**config.mk**
```make
export PLATFORM = asap7
export DESIGN_NAME = ram_wr_fifo
export DESIGN_NICKNAME = d
export VERILOG_FILES = /design/src/rtl/ram_wr_fifo.sv
export SDC_FILE = /design/constraint.sdc
export NUM_CORES = 1
export LEC_CHECK = 0
export BUFFER_PORTS_ARGS = -buffer_cell BUFx2_ASAP7_75t_R
export CAP_MARGIN = 10
export CORE_MARGIN = 0.5
export CORE_UTILIZATION = 60
export CORNER = TC
export DETAILED_ROUTE_END_ITERATION = 16
export PLACE_DENSITY = 0.8
export SETUP_SLACK_MARGIN = 20.0
export SYNTH_ARGS = -nofsm -noshare
export SYNTH_HDL_FRONTEND = slang
export SYNTH_SLANG_ARGS = --single-unit
```
**constraint.sdc**
```tcl
# times in ps, capacitances in fF
create_clock -name clock -period 756 [get_ports clock]
set_input_delay 113.4 -clock clock [delete_from_list [all_inputs] [get_ports clock]]
set_output_delay 113.4 -clock clock [all_outputs]
set_load 0.5 [all_outputs]
```
**src/rtl/ram_wr_fifo.sv**
```systemverilog
// Write-side front end for a 64-bit x 4K dual-port RAM: buffers valid/ready write
// requests in a small FIFO, drains one per clock, and flags read-after-write hazards.
module ram_wr_fifo #(
  parameter int RAM_WIDTH = 64,
  parameter int ADDR_SIZE = 12,
  parameter int DEPTH     = 8
) (
  input  logic                     clock,
  input  logic                     resetn,
  input  logic                     req_valid,
  output logic                     req_ready,
  input  logic [ADDR_SIZE-1:0]     req_addr,
  input  logic [RAM_WIDTH-1:0]     req_data,
  input  logic                     stall,
  output logic [ADDR_SIZE-1:0]     wr_address,
  output logic [RAM_WIDTH-1:0]     data_in,
  output logic                     write,
  input  logic [ADDR_SIZE-1:0]     rd_address,
  output logic                     hazard,
  output logic [$clog2(DEPTH):0]   count,
  output logic                     empty,
  output logic                     full
);

  localparam int PTR_W = $clog2(DEPTH);
  localparam int CNT_W = PTR_W + 1;

  logic [ADDR_SIZE-1:0] r_mem_addr [DEPTH];
  logic [RAM_WIDTH-1:0] r_mem_data [DEPTH];
  logic [PTR_W-1:0]     r_wr_ptr;
  logic [PTR_W-1:0]     r_rd_ptr;
  logic [CNT_W-1:0]     r_count;
  logic                 r_write;
  logic [ADDR_SIZE-1:0] r_wr_address;
  logic [RAM_WIDTH-1:0] r_data_in;

  logic                 w_empty;
  logic                 w_full;
  logic                 w_push;
  logic                 w_pop;
  logic                 w_hazard;
  logic [PTR_W-1:0]     w_offset;

  assign w_empty = (r_count == '0);
  assign w_full  = (r_count == CNT_W'(DEPTH));
  // Ready looks at occupancy only, so a full FIFO refuses a push even when it pops.
  assign w_push  = req_valid && !w_full;
  assign w_pop   = !w_empty && !stall;

  // NOTE: storage has no reset; occupancy is tracked by the pointers and count,
  // so stale contents are never observed and the array can map onto plain RAM cells.
  always_ff @(posedge clock) begin
    if (w_push) begin
      r_mem_addr[r_wr_ptr] <= req_addr;
      r_mem_data[r_wr_ptr] <= req_data;
    end
  end

  // NOTE: sequential state uses non-blocking assignments so every register
  // samples the pre-edge values, independent of statement order.
  always_ff @(posedge clock or negedge resetn) begin
    if (!resetn) begin
      r_wr_ptr <= '0;
      r_rd_ptr <= '0;
      r_count  <= '0;
    end else begin
      if (w_push) r_wr_ptr <= r_wr_ptr + 1'b1;
      if (w_pop)  r_rd_ptr <= r_rd_ptr + 1'b1;
      case ({w_push, w_pop})
        2'b10:   r_count <= r_count + 1'b1;
        2'b01:   r_count <= r_count - 1'b1;
        default: r_count <= r_count;
      endcase
    end
  end

  always_ff @(posedge clock or negedge resetn) begin
    if (!resetn) begin
      r_write      <= 1'b0;
      r_wr_address <= '0;
      r_data_in    <= '0;
    end else begin
      r_write <= w_pop;
      if (w_pop) begin
        r_wr_address <= r_mem_addr[r_rd_ptr];
        r_data_in    <= r_mem_data[r_rd_ptr];
      end
    end
  end

  // An entry is occupied when its distance from the read pointer is below count.
  // NOTE: every always_comb output gets a default first, so no path infers a latch.
  always_comb begin
    w_hazard = r_write && (rd_address == r_wr_address);
    w_offset = '0;
    for (int i = 0; i < DEPTH; i++) begin
      w_offset = PTR_W'(i) - r_rd_ptr;
      if (({1'b0, w_offset} < r_count) && (r_mem_addr[i] == rd_address))
        w_hazard = 1'b1;
    end
  end

  assign req_ready  = !w_full;
  assign empty      = w_empty;
  assign full       = w_full;
  assign count      = r_count;
  assign write      = r_write;
  assign wr_address = r_wr_address;
  assign data_in    = r_data_in;
  assign hazard     = w_hazard;

endmodule

```
==> impl_metrics.csv, run 1 <==
group,metric,value,unit
global_routing,grt_pass1_vias,27300,
clock_tree,clockBufferDepth,3,
worst_setup_path,r2r_cells,6,
synthesis,synth_area_per_cell,0.131,um^2
sta,setup_viol,0,
synthesis,yosysUniqueCellTypes,41,
finish,multi_input_area,227,um^2
clock_tree,cts_root_buffer,"BUFx8",
synthesis,syn_inst,3656,
run_status,status,"finished clean",
synthesis,synth-seq-cells,695,
sta,worst_slew_pin_slew,274,ps
power,p_leak,376,nW
worst_setup_path,critPathMaxFanout,148,
clock_tree,cts_tree,"built",
sta,max_freq,1610,MHz
clock_tree,clkSinkCount,695,
finish,fin_cells,3992,
placement,hpwl,5.37,mm
sta,timing.hold.ws,28.8,ps
global_routing,grt_pass1_wl,14.6,mm
clock_tree,path_clk_slew,17,ps
finish,fillCellCount,4073,
worst_setup_path,cp_data_arrival_time,509,ps
finish,final_cell_mix,"DFFHQNx1, AO21x1, NOR2x1, NAND2x1, INVx1",
clock_tree,htreeDepth,2,
sta,maxSlewViolCount,0,
global_routing,grt_max_degree,157,
worst_setup_path,endpoint,"hazard",
global_routing,grt.total_usage,0.132,
worst_setup_path,required,643,ps
worst_setup_path,r2r_end,"data_in[63]",
detailed_routing,postRouteAntennaNets,0,
sta,tns,0,ps
floorplan,io_pins,177,
floorplan,die_area,854,um^2
sta,rsz0062_at_grt,"false",
floorplan,initial_utilization,0.605,
floorplan,core-area,790,um^2
worst_setup_path,crit_path_start,"r_rd_ptr[2]",
sta,finClkSkew,8.97,ps
power,max-vdd-ir-drop,4.79,mV
power,powerDensity,12200,mW/mm^2
finish,drive_gt1_frac,0.232,
detailed_routing,first_pass_iters,5,
job,maxCapViolCount,0,
detailed_routing,vias,30900,
worst_setup_path,reg2reg_slack,238,ps
placement,io_buffers,176,
worst_setup_path,cp-end-kind,"output port",
worst_setup_path,rr_startpoint,"r_rd_ptr[1]",
synthesis,ys_warn_count,1,
floorplan,die_y,29.2,um
detailed_routing,wire_per_inst,2.38,um
detailed_routing,detail_route.vias_per_cell,7.74,
finish,seqCellArea,210,um^2
clock_tree,cts_buffers,38,
synthesis,synth-seq-area-share,0.440,
synthesis,synth_area,478,um^2
detailed_routing,drt_wl_total,9.49,mm
finish,nNetsFinal,3795,
floorplan,rows,104,
global_routing,overflow,0,
placement,dp_cells,3923,
finish,mostFrequentLayoutCell,"DFFHQNx1",
clock_tree,insertion_delay,95,ps
worst_setup_path,worst_setup_path_start_kind,"flip-flop",
worst_setup_path,path_class,"reg2out",
worst_hold_path,hold_class,"in2async",
clock_tree,ctsHoldBuffers,0,
clock_tree,postCtsSetupBuffers,0,
sta,slew_headroom,0.143,
placement,place_congestion,0.557,
finish,fin_util,0.628,
clock_tree,cts.repair.resized,0,
finish,area_growth,3.90,%
detailed_routing,drtIter0Drc,815,
sta,hold_viol,0,
floorplan,die_w,29.2,um
sta,fin_crit_sh,0.824,
detailed_routing,drcViolationCount,0,
sta,finalCriticalPeriod,623,ps
finish,n_antenna_cell,0,
[cell type report]
cell class / count / share of cell area
Clock buffer: 63 / 0.0306
Tie cell: 87 / 0.00767
Tap cell: 261 / 0.0153
Multi-Input combinational cell: 2329 / 0.458
Inverter: 343 / 0.0306
Clock inverter: 6 / 0.00109
Sequential cell: 695 / 0.424
Timing Repair Buffer: 208 / 0.0336
[cells by family after synthesis]
logic type                 synth area share
adders and majority gates          0.000977
AOI/OAI and AO/OA                     0.219
xor gates and xnor gates             0.0413
and+or+nand+nor                       0.214
buffers and inverters                0.0844
other                             0.0000915
DFF                                   0.440
[state kept, by name (all words and copies together) (netlist names)]
signal      cells
r_mem_addr     96
data_in        64
write           1
r_rd_ptr        3
r_wr_ptr        3
count           4
wr_address     12
r_mem_data    512
[Yosys cell counts (all sizes together)]
| master | number | area, um^2 |
|---|---|---|
| OR4 | 4 | 0.408 |
| DFFASRHQN | 87 | 33.0 |
| FA | 1 | 0.204 |
| AO221 | 28 | 4.08 |
| OA21 | 161 | 16.4 |
| AND5 | 15 | 2.10 |
| NOR2 | 458 | 40.1 |
| INV | 343 | 15.1 |
| AND4 | 17 | 1.75 |
| AO33 | 3 | 0.437 |
| OR3 | 134 | 11.7 |
| BUF | 288 | 25.2 |
| OR2 | 3 | 0.262 |
| AOI21 | 14 | 1.63 |
| OA211 | 259 | 30.2 |
| AO21 | 575 | 50.3 |
| NAND2 | 412 | 36.0 |
| AND3 | 77 | 6.74 |
| AND2 | 30 | 2.62 |
| AO22 | 1 | 0.131 |
| AO32 | 1 | 0.117 |
| MAJ | 2 | 0.262 |
| TIEHI | 1 | 0.0437 |
| AOI221 | 1 | 0.204 |
| XNOR2 | 18 | 2.90 |
| OAI21 | 2 | 0.233 |
| AO211 | 2 | 0.467 |
| DFFHQN | 608 | 177 |
| AO31 | 1 | 0.233 |
| NAND3 | 3 | 0.481 |
| XOR2 | 105 | 16.8 |
| OR5 | 2 | 0.233 |
[worst max-delay path, stage by stage (launching register included)]
cell and delay [ps]:
DFFASRHQNx1 70, BUFx6f 83, XNOR2x2 63, XNOR2x2 27
OR3x1 30, AO33x2 42, OR5x1 54, BUFx2 24
[how the worst min path moves through the flow]
stage	endpoint	slack, ps	from	cells past startpoint
2_1_floorplan	data_in[63]	56	data_in[63]	1
3_3_place_gp	data_in[40]	58	data_in[40]	1
3_5_place_dp	data_in[40]	59	data_in[40]	1
4_1_cts	wr_address[5]	26	resetn	1
5_1_grt	wr_address[6]	27	resetn	1
6_report	wr_address[5]	29	resetn	1
[routing by layer]
metal,global-route usage,routed length [um],vias up
M2,0.328,3660,17000
M7,0,0,-
M6,0,0,0
M3,0.265,4560,1723
M4,0.0251,1020,182
M5,0.0252,255,0
M1,-,-,12100
[metrics by stage]
step	power (mW)	worst slack (ps)	area [um^2]
floorplan	5.01	334	482
global placement	5.25	237	481
detailed placement	5.28	240	481
CTS	6.06	135	496
global route	6.26	119	496
finish	6.06	133	496
[where the power goes]
| part | internal, mW | switching (mW) | total, mW | leakage (nW) |
|---|---|---|---|---|
| Combinational | 1.52 | 1.21 | 2.73 | 198 |
| Clock | 0.418 | 0.376 | 0.794 | 23.8 |
| Sequential | 2.10 | 0.446 | 2.54 | 155 |
Power figures use the tool's default switching activity.
==> run 2: changes to the inputs <==
- clock period: 756 -> 620 ps (I/O delays scaled with it)
==> run 2 against run 1 <==
Net effect:
- the run now ends with slew limit unresolved
- critical path depth is 1 lower
- total power is 22% higher
- via count is 0.78% higher
- register-to-register slack worse by 120 ps
- critical endpoint unchanged
- largest power group unchanged
==> impl_metrics.csv, run 2 (synthesis gave the netlist of run 1 again) <==
group,metric,value,unit
clock_tree,postCtsSetupBuffers,0,
finish,multi_input_area,227,um^2
worst_setup_path,worst_setup_path_start_kind,"flip-flop",
floorplan,die_y,29.2,um
worst_setup_path,required,527,ps
global_routing,grt.total_usage,0.132,
worst_setup_path,cpPeakStageDelay,116,ps
clock_tree,cts_root_buffer,"BUFx8",
power,power.internal,4.92,mW
worst_setup_path,cp-end-kind,"output port",
placement,hpwl,5.52,mm
global_routing,grt_pass1_vias,27600,
detailed_routing,vias,31100,
sta,maxSlewViolCount,50,
power,pwr-share-comb,0.448,
worst_setup_path,critPathMaxFanout,27,
power,p_switching,2.49,mW
worst_setup_path,critPathBufInv,2,
detailed_routing,drtIter0Drc,701,
sta,max_freq,1750,MHz
sta,hold_viol,0,
worst_setup_path,cp_data_arrival_time,479,ps
detailed_routing,wire_per_inst,2.37,um
worst_setup_path,r2r_cells,9,
worst_setup_path,crit_chain,"NOR2x1 -> BUFx3 -> AOI221x1 -> OA211x2 -> OR5x1 -> BUFx2",
run_status,status,"complete, but fails checks",
worst_setup_path,reg2reg_slack,117,ps
finish,drive_gt1_frac,0.234,
placement,place_congestion,0.561,
worst_setup_path,crit_family,"flip-flops",
detailed_routing,drt_wl_total,9.49,mm
worst_setup_path,path_class,"reg2out",
finish,fillCellCount,4103,
finish,nNetsFinal,3802,
placement,dp_cells,3928,
clock_tree,ctsHoldBuffers,0,
placement,io_buffers,176,
worst_setup_path,rr_startpoint,"count[0]",
floorplan,core-area,790,um^2
worst_setup_path,cpMaxStageDelayCell,"DFFASRHQNx1",
floorplan,die_w,29.2,um
global_routing,overflow,0,
sta,finalCriticalPeriod,572,ps
power,finalPower,7.41,mW
floorplan,io_pins,177,
job,maxCapViolCount,0,
detailed_routing,first_pass_iters,4,
finish,top_register,"r_mem_data",
finish,largest_reg_flops,512,
sta,rsz0062_at_grt,"false",
detailed_routing,postRouteAntennaNets,0,
detailed_routing,detail_route.vias_per_cell,7.79,
clock_tree,insertion_delay,98,ps
finish,area_growth,4.30,%
floorplan,die_area,854,um^2
placement,pre_cts_slack,128,ps
power,switching_share,0.336,
sta,fin_crit_sh,0.922,
sta,worst_slew_pin_slew,339,ps
power,powerDensity,14900,mW/mm^2
sta,slew_headroom,-0.0596,
clock_tree,htreeDepth,2,
clock_tree,clkSinkCount,695,
power,pwr-share-clk,0.132,
sta,worst_slack,48.4,ps
worst_hold_path,hold_class,"in2async",
sta,setup_viol,0,
global_routing,grt_pass1_wl,14.6,mm
clock_tree,cts_tree,"built",
global_routing,grt_max_degree,148,
clock_tree,clockBufferDepth,3,
worst_setup_path,r2r_end,"count[2]",
floorplan,initial_utilization,0.605,
clock_tree,cts.repair.resized,0,
finish,n_antenna_cell,0,
power,max-vdd-ir-drop,5.41,mV
clock_tree,path_clk_slew,18,ps
sta,finClkSkew,10.4,ps
placement,dpl_cell_area,481,um^2
power,p_seq_frac,0.420,
finish,fin_cells,4001,
finish,mostFrequentLayoutCell,"DFFHQNx1",
detailed_routing,drcViolationCount,0,
finish,seqCellArea,210,um^2
finish,finalInstanceArea,498,um^2
finish,final_cell_mix,"DFFHQNx1, AO21x1, NOR2x1, NAND2x1, INVx1",
run_status,violations,"slew limit",
clock_tree,cts_buffers,39,
power,p_leak,378,nW
sta,tns,0,ps
floorplan,rows,104,
-- run 2: changes by cell type in the layout (fill, tap and decap cells not counted), sizes merged --
cell | previous run | this run
BUF | 271 | 279
INV | 349 | 347
CKINVDC | 0 | 3
-- run 2: power by group through the flow --
stage	Combinational, mW	Clock (mW)	Sequential, mW
floorplan	3.04	0	3.07
global placement	3.26	0	3.15
detailed placement	3.29	0	3.15
CTS	3.31	0.981	3.11
global route	3.48	1.02	3.15
finish	3.32	0.978	3.11
-- run 2: stage by stage --
stage | utilization | hold WS (ps)
2_1_floorplan | - | 56.0
3_3_place_gp | 0.609 | 58.3
3_5_place_dp | 0.609 | 58.9
4_1_cts | 0.630 | 20.0
5_1_grt | 0.631 | 19.6
6_report | 0.631 | 21.7
-- run 2: final cells by class --
type	instances	area share
clock buffers	65	0.0304
clock inverters	7	0.00284
inverters	343	0.0305
multi-input cells	2329	0.456
flip-flops and latches	695	0.422
well taps	261	0.0153
tie cells	87	0.00764
repair buffers	214	0.0356
-- run 2: per-layer routing --
metal | share of wire | GRT usage | vias to the layer above | wire length, um
M1 | - | - | 12100 | -
M5 | 0.027 | 0.0243 | 2 | 253
M6 | 0.00011 | 0 | 0 | 1
M3 | 0.48 | 0.266 | 1803 | 4560
M2 | 0.38 | 0.329 | 17100 | 3600
M7 | 0 | 0 | - | 0
M4 | 0.11 | 0.0231 | 187 | 1080
-- run 2: worst max-delay path by stage --
| stage | slack [ps] | start | cells past startpoint | to |
|---|---|---|---|---|
| global placement | 130 | count[0] | 9 | count[2] |
| detailed placement | 128 | count[0] | 9 | count[2] |
| CTS | 44 | r_rd_ptr[1] | 6 | hazard |
| global route | 26 | r_rd_ptr[1] | 6 | hazard |
| floorplan | 239 | rd_address[5] | 6 | hazard |
| finish | 48 | r_rd_ptr[1] | 6 | hazard |
==> run 3: changes to the inputs <==
--- a/config.mk
+++ b/config.mk
@@ -7,2 +7,3 @@
 export LEC_CHECK = 0
+export ABC_AREA = 1
 export BUFFER_PORTS_ARGS = -buffer_cell BUFx2_ASAP7_75t_R
==> constraint.sdc (replaced) <==
# times in ps, capacitances in fF
create_clock -name clock -period 620 [get_ports clock]
set_input_delay 124 -clock clock [delete_from_list [all_inputs] [get_ports clock]]
set_output_delay 124 -clock clock [all_outputs]
set_load 0.5 [all_outputs]
==> run 3 against run 2 <==
Net effect:
- the flow now finishes without violations
- clock power is 1% higher
- combinational power fell by 9.9%
- flip-flop and latch count unchanged
- count of clock-buffer cells in the layout decreased by 5
- global-route usage increased by 1.1 points
- sequential power about the same
- final cell count down 8.9%
==> impl_metrics.csv, run 3 <==
group,metric,value,unit
run_status,status,"finished clean",
clock_tree,cts_tree,"built",
power,pwr-share-comb,0.421,
power,max-vdd-ir-drop,5.86,mV
detailed_routing,first_pass_iters,4,
clock_tree,clockBufferDepth,3,
finish,final_cell_mix,"AO21x1, NOR2x1, DFFHQNx1, AO22x1, NAND2x1",
detailed_routing,drcViolationCount,0,
synthesis,synth-seq-area-share,0.459,
clock_tree,cts_buffers,38,
power,p_leak,353,nW
power,switching_share,0.338,
detailed_routing,wl_m3,5.01,mm
clock_tree,cts.repair.resized,0,
sta,rsz0062_at_grt,"false",
worst_setup_path,r2r_end,"data_in[61]",
power,p_switching,2.39,mW
global_routing,grt.total_usage,0.142,
synthesis,synth_top_cell_area_share,0.387,
finish,top_register,"r_mem_data",
synthesis,synth_ff_type,"DFFHQNx1",
floorplan,core-area,760,um^2
clock_tree,clkSinkCount,695,
synthesis,postSynth.asyncResetShare,0.125,
job,maxCapViolCount,0,
worst_setup_path,reg2reg_slack,147,ps
sta,max_freq,1800,MHz
global_routing,grt_pass1_wl,15.1,mm
synthesis,yosysUniqueCellTypes,35,
sta,finClkSkew,9.94,ps
synthesis,synth-seq-cells,695,
finish,largest_reg_flops,512,
synthesis,synthMostInstantiatedCell,"AO21x1",
finish,n_antenna_cell,0,
detailed_routing,wl_m2,3.47,mm
clock_tree,cts_root_buffer,"BUFx8",
floorplan,initial_utilization,0.603,
detailed_routing,drtIter0Drc,618,
power,p_seq_frac,0.439,
power,pwr-share-clk,0.140,
power,power.internal,4.70,mW
detailed_routing,drt_wl_total,9.95,mm
sta,setup_viol,0,
worst_setup_path,required,496,ps
worst_setup_path,critPathMaxFanout,27,
worst_setup_path,worst_setup_path_start_kind,"flip-flop",
detailed_routing,dr_wl_m4,1.23,mm
placement,hpwl,5.78,mm
clock_tree,postCtsSetupBuffers,0,
synthesis,synth.top_cells.by_count,"AO21x1, DFFHQNx1, NOR2x1",
synthesis,ys_warn_count,1,
floorplan,die_y,28.6,um
floorplan,die_area,821,um^2
sta,slew_headroom,0.199,
clock_tree,insertion_delay,97,ps
finish,drive_gt1_frac,0.164,
finish,nNetsFinal,3452,
worst_setup_path,path_class,"reg2out",
global_routing,grt_max_degree,109,
synthesis,synth.largest_area_cell,"DFFHQNx1",
floorplan,rows,102,
worst_setup_path,r2r_cells,7,
clock_tree,path_clk_slew,17,ps
synthesis,syn_inst,3278,
power,powerDensity,14800,mW/mm^2
sta,hold_viol,0,
synthesis,synth_area_per_cell,0.140,um^2
global_routing,grt_pass1_vias,27700,
worst_setup_path,cp_data_arrival_time,433,ps
synthesis,synth_area_leaders,"DFFHQNx1, AO21x1, NOR2x1",
synthesis,synth_area,459,um^2
finish,area_growth,4.60,%
floorplan,io_pins,177,
detailed_routing,postRouteAntennaNets,0,
worst_setup_path,cp-end-kind,"output port",
finish,fillCellCount,3708,
sta,maxSlewViolCount,0,
power,finalPower,7.09,mW
clock_tree,htreeDepth,2,
floorplan,die_w,28.6,um
placement,place_congestion,0.579,
detailed_routing,vias,30300,
detailed_routing,detail_route.vias_per_cell,8.32,
worst_setup_path,rr_startpoint,"r_rd_ptr[1]",
finish,mostFrequentLayoutCell,"AO21x1",
global_routing,overflow,0,
detailed_routing,wire_per_inst,2.73,um
placement,io_buffers,176,
sta,tns,0,ps
sta,finalCriticalPeriod,557,ps
sta,worst_slew_pin_slew,256,ps
worst_hold_path,hold_class,"in2async",
clock_tree,ctsHoldBuffers,0,
sta,fin_crit_sh,0.898,
==> run 3: changes by cell type after synthesis, sizes merged, moves of 115 or more <==
cell,change
NOR2,+151
AO22,+206
INV,-240
AO21,+115
OA211,-259
NAND2,-211
==> run 3: routing by layer <==
metal  GRT usage  vias to the layer above
M1             -                    11200
M2         0.338                    16700
M3         0.305                     2184
M4        0.0260                      210
M5        0.0238                        6
M6             0                        2
M7             0                        -
==> run 3: cell type report <==
class	instances	area, um^2	area share
inverter	103	4.65	0.00970
timing repair buffer	214	17.2	0.0359
multi-input combinational	2220	220	0.458
tie	87	3.81	0.00793
tap	256	7.46	0.0156
clock inverter	9	1.27	0.00264
sequential	695	210	0.438
clock buffer	60	15.2	0.0317
==> run 3: worst max path at each step <==
| stage | startpoint | to | slack, ps | cells past startpoint |
|---|---|---|---|---|
| 6_report | r_rd_ptr[1] | hazard | 63 | 10 |
| 5_1_grt | r_rd_ptr[1] | hazard | 40 | 10 |
| 4_1_cts | r_rd_ptr[1] | hazard | 57 | 10 |
| 3_5_place_dp | r_rd_ptr[1] | data_in[61] | 157 | 7 |
| 3_3_place_gp | rd_address[1] | hazard | 156 | 10 |
| 2_1_floorplan | rd_address[5] | hazard | 211 | 9 |
==> run 3: cell families after synthesis <==
| family | Yosys count | synth area share |
|---|---|---|
| other cells | 1 | 0.0000954 |
| flops | 695 | 0.459 |
| buf+inv | 362 | 0.0621 |
| simple gates | 1020 | 0.198 |
| compound gates | 1103 | 0.247 |
| fa+ha+maj | 1 | 0.000445 |
| xor+xnor | 96 | 0.0336 |
==> run 3: power groups by stage <==
stage                     sequential [mW]  clock [mW]  combinational, mW
after floorplan                      3.05           0               2.69
after global placement               3.14           0               2.91
after detailed placement             3.16           0               2.96
after CTS                            3.11       0.990               2.97
after global routing                 3.15        1.03               3.12
final                                3.12       0.990               2.99
==> run 3: worst max-delay path, cell delays in order (launching register included) <==
cell	delay, ps
DFFASRHQNx1	101
NAND2x1	25
INVx1	20
BUFx3	46
NOR2x1	23
OAI21x1	21
NOR2x1	16
NOR3x1	17
NOR3x1	19
NAND3x1	22
BUFx2	23
==> run 3: stage by stage <==
stage	hold WS [ps]	std cells	utilization	worst slack [ps]	area, um^2
2_1_floorplan	56.4	3364	-	211	462
3_3_place_gp	58.2	3575	0.610	156	463
3_5_place_dp	58.3	3575	0.610	157	463
4_1_cts	42.6	3644	0.631	57.0	480
5_1_grt	37.7	3644	0.631	39.9	480
6_report	44.1	3644	0.631	63.1	480
